$ cat config.mk
export PLATFORM = ihp-sg13g2
export DESIGN_NAME = seq_detector_prog
export DESIGN_NICKNAME = d
export VERILOG_FILES = /design/src/rtl/seq_detector_prog.sv
export SDC_FILE = /design/constraint.sdc
export NUM_CORES = 1
export LEC_CHECK = 0
export ABC_CLOCK_PERIOD_IN_PS = 3300
export BUFFER_PORTS_ARGS = -buffer_cell sg13g2_buf_2
export CAP_MARGIN = 30
export CORE_MARGIN = 24
export CORE_UTILIZATION = 35
export CTS_CLUSTER_DIAMETER = 30
export DETAILED_ROUTE_END_ITERATION = 8
export PLACE_DENSITY = 0.63
export SLEW_MARGIN = 30
export SYNTH_ARGS = -nofsm -noshare
export SYNTH_HDL_FRONTEND = slang
export SYNTH_SLANG_ARGS = --single-unit
export TNS_END_PERCENT = 20
$ cat constraint.sdc
create_clock -name clk -period 3.3 [get_ports clk]
set_input_delay 0.66 -clock clk [delete_from_list [all_inputs] [get_ports clk]]
set_output_delay 0.66 -clock clk [all_outputs]
set_load 0.005 [all_outputs]
$ cat src/rtl/seq_detector_prog.sv
// seq_detector_prog: run-time programmable Moore serial sequence detector with saturating match counter
module seq_detector_prog #(
  parameter int N = 4,
  parameter logic [N-1:0] PAT_DEFAULT = 4'b1010,
  parameter int LEN_DEFAULT = N,
  parameter int CNT_W = 8,
  parameter int LEN_W = $clog2(N) + 1
) (
  input  logic             clk,
  input  logic             reset,
  input  logic             x,
  input  logic             en,
  input  logic             cfg_load,
  input  logic [N-1:0]     cfg_pat,
  input  logic [LEN_W-1:0] cfg_len,
  input  logic             cfg_ovl,
  input  logic             cnt_clr,
  output logic             z,
  output logic [CNT_W-1:0] match_cnt
);
  logic [N-1:0] pat_r, hist, new_hist, mask;
  logic [LEN_W-1:0] len_r, fill, new_fill, len_c;
  logic ovl_r, hit;
  // mask selects the low len_r bits so pattern and history compare over the active length only
  always_comb begin
    new_hist = {hist[N-2:0], x};
    new_fill = (fill == LEN_W'(N)) ? fill : fill + 1'b1;
    len_c = (cfg_len == '0) ? LEN_W'(1) : (cfg_len > LEN_W'(N)) ? LEN_W'(N) : cfg_len;
    mask = '0;
    for (int i = 0; i < N; i++) mask[i] = LEN_W'(i) < len_r;
    hit = en & (new_fill >= len_r) & (((new_hist ^ pat_r) & mask) == '0);
  end
  always_ff @(posedge clk or negedge reset)
    if (!reset) begin
      pat_r <= PAT_DEFAULT;
      len_r <= LEN_W'(LEN_DEFAULT);
      ovl_r <= 1'b1;
      hist <= '0;
      fill <= '0;
      z <= 1'b0;
    end else if (cfg_load) begin
      pat_r <= cfg_pat;
      len_r <= len_c;
      ovl_r <= cfg_ovl;
      hist <= '0;
      fill <= '0;
      z <= 1'b0;
    end else begin
      z <= hit;
      if (en) begin
        hist <= new_hist;
        fill <= (hit & ~ovl_r) ? '0 : new_fill;
      end
    end
  always_ff @(posedge clk or negedge reset)
    if (!reset) match_cnt <= '0;
    else if (cnt_clr) match_cnt <= '0;
    else if (hit & ~cfg_load & (match_cnt != '1)) match_cnt <= match_cnt + 1'b1;
endmodule

==> results of run 1 <==
-- final timing paths --
path,startpoint,endpoint,slack (ns)
min in group asynchronous,reset,z$_DFF_PN0_,0.64
hold / removal,pat_r[1]$_DFFE_PN1P_,pat_r[1]$_DFFE_PN1P_,0.32
hold reg to reg,pat_r[1]$_DFFE_PN1P_,pat_r[1]$_DFFE_PN1P_,0.32
setup reg to reg,fill[0]$_DFFE_PN0P_,fill[2]$_DFFE_PN0P_,1.90
max in group asynchronous,reset,pat_r[0]$_DFFE_PN0P_,2.12
setup / recovery,x,match_cnt[3]$_DFFE_PN0P_,1.67
-- per-layer routing --
layer,global-route usage [%],vias to the layer above,share of wire [%]
Metal5,0,-,0
Metal4,0,0,0.20
Metal3,5.20,4,42
Metal2,9.35,441,58
Metal1,-,528,-
-- stage by stage --
| step | utilization [%] | instance area [um^2] | power, W |
|---|---|---|---|
| after floorplan | - | 2200 | 0.000435 |
| after global placement | 40.4 | 2420 | 0.000453 |
| after detailed placement | 40.4 | 2420 | 0.000455 |
| after CTS | 41.7 | 2500 | 0.000570 |
| after global routing | 41.7 | 2500 | 0.000588 |
| final | 41.7 | 2500 | 0.000568 |
-- state kept, by name, summed over array words and instances (netlist names) --
| signal | count |
|---|---|
| fill | 3 |
| hist | 3 |
| len_r | 3 |
| match_cnt | 8 |
| ovl_r | 1 |
| pat_r | 4 |
| z | 1 |
-- layout by cell type (no fill, tap or decap), types with 5 or more instances in the layout --
cell type / netlist / routed
a21oi_1: 15 / 15
xnor2_1: 5 / 5
buf_1: 4 / 7
nand2b_1: 13 / 13
dfrbpq_1: 23 / 23
nor2_1: 11 / 11
buf_2: 0 / 22
inv_1: 5 / 6
nand2_1: 9 / 9
nor2b_1: 6 / 6
buf_4: 0 / 5
-- final cells by class --
| type | count | area [um^2] |
|---|---|---|
| Clock inverter | 1 | 5.44 |
| Inverter | 5 | 27.2 |
| Clock buffer | 5 | 72.6 |
| Multi-Input combinational cell | 96 | 1010 |
| Fill cell | 377 | 3490 |
| Timing Repair Buffer | 29 | 250 |
| Sequential cell | 23 | 1130 |
-- power by group through the flow --
stage,Sequential [W],Combinational [W],Clock (W)
floorplan,0.000402,0.0000333,0
finish,0.000399,0.0000517,0.000117
global route,0.000400,0.0000573,0.000131
detailed placement,0.000404,0.0000518,0
CTS,0.000399,0.0000519,0.000119
global placement,0.000403,0.0000501,0
-- cells by family (layout without fill, tap and decap cells) --
kind of cell | count (synthesis) | after routing
AND/OR/NAND/NOR | 61 | 61
AO/OA/AOI/OAI | 24 | 24
flip-flops | 23 | 23
buffers and inverters | 9 | 40
XOR/XNOR | 7 | 7
multiplexers | 4 | 4
-- Yosys cell counts --
cell type / n / area share [%]
nand3b_1: 2 / 1.2
mux2_1: 4 / 3.3
xor2_1: 2 / 1.3
nor4_1: 3 / 1.5
nor4_2: 1 / 0.99
dfrbpq_1: 23 / 51
inv_1: 5 / 1.2
a21oi_1: 15 / 6.2
buf_1: 4 / 1.3
nor3_2: 2 / 1.5
nand2b_1: 13 / 5.4
nand2_1: 9 / 3.0
a21o_1: 4 / 2.3
nor2_1: 11 / 3.6
nor3_1: 4 / 1.7
o21ai_1: 2 / 0.83
and2_1: 2 / 0.83
nand2b_2: 1 / 0.66
nor2b_1: 6 / 2.5
and3_1: 1 / 0.58
and4_1: 4 / 2.6
xnor2_1: 5 / 3.3
nand4_1: 2 / 0.99
a221oi_1: 3 / 2.0
-- tightest hold or removal path, cell delays in order (launching register included) --
cell,delay [ns]
dfrbpq_1,0.19
nor2_1,0.07
a21oi_1,0.03
==> results.md, run 1 <==
* Status: completed
* Root Driver: buf_4
* CP required at 3.38 ns
* Max frequency at 613 MHz
* First-pass GRT wire length at 6340 um
* Combinational family with the most area after synthesis: simple AND/OR/NAND/NOR gates
* Post-synth design cell area at 0.00220 mm^2
* GP Congestion at 0.499
* Total setup buffers inserted after CTS at 0
* Metal3 WL at 1670 um
* Initial antenna violation count at 0
* Inst Count DP at 153
* Synth Net Count at 142
* Fin worst setup slack at 1.67 ns
* Die Width at 127 um
* DRC at 0
* Skew-Pair Late Insertion Delay at 0.19 ns
* Largest net degree at the start of global routing at 9
* Reg clk slew, reported paths at 0.04 ns
* CTS tree: built
* Diodes inserted at 0
* Worst Hold Path Cells at 2
* Final std cells w/o fill at 159
* Std-Cell Rows at 20
* Initial core utilization at 36.7%
* Hpwl dp at 3100 um
* Fin. Hold Viols at 0
* I/O Buffers at 22
* Core Box Area at 0.00599 mm^2
* Final ANT Viol Nets at 0
* Register area share after synthesis at 51.3%
* XOR/XNOR share of the synthesized area at 4.62%
* Vias in the first global route at 1013
* Post-layout nets at 174
* Transition time of the tightest slew-check pin at 0.433 ns
* Fin crit period at 1.63 ns
* Wirelength per Cell at 24.8 um
* Synth unique cells at 24
* Cells along the critical path: buf_2 -> xor2_1 -> o21ai_1 -> nand4_1 -> nor3_2 -> and4_1 -> mux2_1
* Crit path depth at 7
* Wire length on Metal4 at 8 um
* Tap Cells at 0
* Synth Instances at 128
* Vias at 973
* Clock power share at 20.6%
* Sw Share at 16.9%
* IO Count at 23
* Area Overhead vs Synth at 13.6%
* Reg power frac at 70.3%
* Iteration count of the initial detailed-routing pass at 4
* Slowest cell on crit path: nand4_1
* Syn Area/Cell at 17.2 um^2
* Post-CTS sizing at 0
* Synth Register Bits at 23
* PD cells at 227 mW/mm^2
* Clock buffer count from CTS at 5
* Max-fanout violation count at 0
* Slowest stage delay, CP at 0.28 ns
* Unrepaired setup endpoints after global routing: false
* Final Max Slew Viols at 0
* CP arrival at 1.71 ns
* Via-per-instance ratio at 6.12
* Worst Path Buf+Inv at 1
* Startpoint Class: input pin
* Max H-tree Level at 2
* Longest Clk Path Bufs at 2
* Die height at 127 um
* Comb pwr share at 9.1%
* Slew margin rel. at 82.7%
* Grt ovf at 0
* CP Max Fanout at 4
* Crit-path leading delay family: simple AND/OR/NAND/NOR gates
* Hold crit path type: flip-flop to flip-flop
* Fin Hold WS at 0.322 ns
* Clock skew at 0.00304 ns
* DR iter-0 viols at 39
* Max-capacitance violation count at 0
* Place WS at 1.46 ns
* Max VDD drop at 1870 uV
* Final Cycle Share at 49.5%
* Worst r2r path cells at 6
* Final setup viols at 0
* Compound-gate portion of the synthesized area at 11.3%
* NetSw at 0.0000960 W
* Die Area at 0.0162 mm^2
* Static leakage power at 227 nW
* Total track usage at 3.52%
* Final wirelength at 3950 um
* Synth warn at 1
* Worst Setup End Kind: flip-flop
* Metal2 WL at 2270 um
* # hold bufs at CTS at 0
* Share of layout cells above drive strength 1 at 19.5%
* Final setup TNS at 0 ns
* CTS Sinks at 23
* Internal power at 0.000471 W
* Simple-Gate Fraction of Synth Area at 26.9%
* Mux share of post-synthesis cell area at 3.30%
* Crit Path Category: input pin to flip-flop
Power figures use the tool's default switching activity.
==> inputs of run 2 (changes only) <==
--- a/config.mk
+++ b/config.mk
@@ -5,7 +5,7 @@
 export SDC_FILE = /design/constraint.sdc
 export NUM_CORES = 1
 export LEC_CHECK = 0
-export ABC_CLOCK_PERIOD_IN_PS = 3300
+export ABC_CLOCK_PERIOD_IN_PS = 1700
 export BUFFER_PORTS_ARGS = -buffer_cell sg13g2_buf_2
 export CAP_MARGIN = 30
 export CORE_MARGIN = 24
==> constraint.sdc (replaced) <==
create_clock -name clk -period 1.7 [get_ports clk]
set_input_delay 0.34 -clock clk [delete_from_list [all_inputs] [get_ports clk]]
set_output_delay 0.34 -clock clk [all_outputs]
set_load 0.005 [all_outputs]
==> run 2 against run 1 <==
Effect of this change: worst hold slack lost 0.047 ns; largest power group unchanged; final cell count unchanged; highest routed layer unchanged; critical endpoint is now fill[0]$_DFFE_PN0P_; register-to-register slack worse by 1.5 ns; utilization unchanged; first-iteration DRC count down 7.7%; design area unchanged; combinational power rose by 90%; worst setup slack worse by 1.3 ns; wire length decreased by 6.4%.
==> results.md, run 2 (synthesis gave the netlist of run 1 again) <==
* IO Count at 23 (unchanged)
* Final wirelength at 3700 um (was 3950 um)
* Crit-path leading delay family: compound AO/OA/AOI/OAI gates (was simple AND/OR/NAND/NOR gates)
* Total setup buffers inserted after CTS at 0 (unchanged)
* Post-CTS sizing at 0 (unchanged)
* Worst Setup End Kind: flip-flop (unchanged)
* Final std cells w/o fill at 159 (unchanged)
* Share of layout cells above drive strength 1 at 19.5% (unchanged)
* Static leakage power at 227 nW (about the same)
* CP arrival at 1.41 ns (was 1.71 ns)
* CP Max Fanout at 8 (was 4)
* Max reg flops at 8 (unchanged)
* Unrepaired setup endpoints after global routing: false (unchanged)
* Fin crit period at 1.35 ns
* Worst Path Buf+Inv at 0 (was 1)
* Iteration count of the initial detailed-routing pass at 4 (unchanged)
* CP required at 1.77 ns (was 3.38 ns)
* Transition time of the tightest slew-check pin at 0.396 ns (was 0.433 ns)
* DR top layer: Metal4 (unchanged)
* Metal2 WL at 2020 um (was 2270 um)
* Startpoint Class: flip-flop (was input pin)
* DR iter-0 viols at 36 (was 39)
* Worst Hold Path Cells at 2 (unchanged)
* Worst r2r path cells at 6 (unchanged)
* Max VDD drop at 3330 uV (was 1870 uV)
* Inst Count DP at 153 (unchanged)
* Final Max Slew Viols at 0 (unchanged)
* Biggest register: match_cnt (unchanged)
* Vias at 944 (was 973)
* # hold bufs at CTS at 0 (unchanged)
* Reg clk slew, reported paths at 0.04 ns (about the same)
* Fill cells at 376 (was 377)
* GP Congestion at 0.499 (about the same)
* Via-per-instance ratio at 5.94 (was 6.12)
* Most common cell after layout, fill and taps aside: dfrbpq_1 (unchanged)
* Final setup TNS at 0 ns (unchanged)
* Status: completed (unchanged)
* Crit Path Category: flip-flop to flip-flop (was input pin to flip-flop)
* Max H-tree Level at 2 (unchanged)
* Grt ovf at 0 (unchanged)
* Metal3 WL at 1670 um (about the same)
* Std-Cell Rows at 20 (unchanged)
* Wire length on Metal4 at 11 um (was 8 um)
* DRC at 0 (unchanged)
* Commonest non-fill, non-tap cells in the layout: 23 x dfrbpq_1, 22 x buf_2, 15 x a21oi_1, 13 x nand2b_1, 11 x nor2_1 (unchanged)
* Skew-Pair Late Insertion Delay at 0.19 ns (about the same)
* Root Driver: buf_4 (unchanged)
* Largest net degree at the start of global routing at 9 (unchanged)
* Final Cycle Share at 79.3%
* Core Box Area at 0.00599 mm^2 (unchanged)
* Slowest cell on crit path: a221oi_1 (was nand4_1)
* Die Area at 0.0162 mm^2 (unchanged)
* Area Overhead vs Synth at 13.6% (unchanged)
* Die Width at 127 um (unchanged)
* Vias in the first global route at 1010 (was 1013)
* Total power draw at 0.00110 W (was 0.000568 W)
* Slowest stage delay, CP at 0.36 ns (was 0.28 ns)
* Clock buffer count from CTS at 5 (unchanged)
* Fin. Hold Viols at 0 (unchanged)
* Slew margin rel. at 84.2% (was 82.7%)
* Post-layout nets at 174 (unchanged)
* Crit path depth at 6 (was 7)
* Max-capacitance violation count at 0 (unchanged)
* Final setup viols at 0 (unchanged)
* CTS tree: built (unchanged)
* CTS Sinks at 23 (unchanged)
* Wirelength per Cell at 23.3 um (was 24.8 um)
* Die height at 127 um (unchanged)
* Total track usage at 3.40% (was 3.52%)
* Longest Clk Path Bufs at 2 (unchanged)
* Tap Cells at 0 (unchanged)
* Clock skew at 0.00336 ns (was 0.00304 ns)
* First-pass GRT wire length at 6030 um (was 6340 um)
* Diodes inserted at 0 (unchanged)
* Max-fanout violation count at 0 (unchanged)
* Hold crit path type: input pin to flip-flop (was flip-flop to flip-flop)
* Max frequency at 742 MHz
* I/O Buffers at 22 (unchanged)
* Cells along the critical path: nand2_1 -> xnor2_1 -> a221oi_1 -> nor3_2 -> a21o_1 -> a21oi_1 (was buf_2 -> xor2_1 -> o21ai_1 -> nand4_1 -> nor3_2 -> and4_1 -> mux2_1)
* Initial core utilization at 36.7% (unchanged)
* Biggest regs: match_cnt: 8 flops, pat_r: 4 flops (unchanged)
* Final ANT Viol Nets at 0 (unchanged)
* Hpwl dp at 2930 um (was 3100 um)
* Initial antenna violation count at 0 (unchanged)
* PD cells at 439 mW/mm^2 (was 227 mW/mm^2)
[run 2: cell counts in the layout (fill, tap and decap cells not counted)]
Identical to the previous run, type by type.
[run 2: final timing paths]
kind | from | end | slack (ns)
hold reg to reg | match_cnt[7]$_DFFE_PN0P_ | match_cnt[7]$_DFFE_PN0P_ | 0.32
min in group asynchronous | reset | pat_r[2]$_DFFE_PN0P_ | 0.38
setup reg to reg | fill[1]$_DFFE_PN0P_ | fill[0]$_DFFE_PN0P_ | 0.35
hold / removal | cfg_ovl | ovl_r$_DFFE_PN1P_ | 0.28
max in group asynchronous | reset | match_cnt[3]$_DFFE_PN0P_ | 1.02
setup / recovery | fill[1]$_DFFE_PN0P_ | fill[0]$_DFFE_PN0P_ | 0.35
[run 2: cell type report]
type                    instances  area (um^2)  share of cell area, %
inverters                       5         27.2                   1.09
clock inverters                 1         5.44                  0.218
repair buffers                 29          250                   10.0
flip-flops and latches         23         1130                   45.1
multi-input cells              96         1010                   40.6
clock buffers                   5         72.6                   2.91
[run 2: worst register-to-register path, stage delays in order, from the launching register on]
cell and delay [ns]:
dfrbpq_1 0.26, nand2_1 0.09, xnor2_1 0.13, a221oi_1 0.36, nor3_2 0.19, a21o_1 0.15, a21oi_1 0.06
[run 2: through the flow]
stage / cell area, um^2 / util (%) / hold slack, ns / setup slack, ns
floorplan: 2200 / - / 0.289 / 0.412
global placement: 2420 / 40.4 / 0.303 / 0.274
detailed placement: 2420 / 40.4 / 0.306 / 0.246
CTS: 2500 / 41.7 / 0.270 / 0.363
global route: 2500 / 41.7 / 0.263 / 0.203
finish: 2500 / 41.7 / 0.276 / 0.353
[run 2: where the power goes]
part           switching [W]  internal [W]
clock network       0.000112      0.000110
logic              0.0000511     0.0000470
registers          0.0000171      0.000758
total               0.000181      0.000915
[run 2: per-layer routing]
layer	global-route usage [%]	vias up
Metal1	-	526
Metal2	8.33	414
Metal3	5.58	4
Metal4	0	0
Metal5	0	-
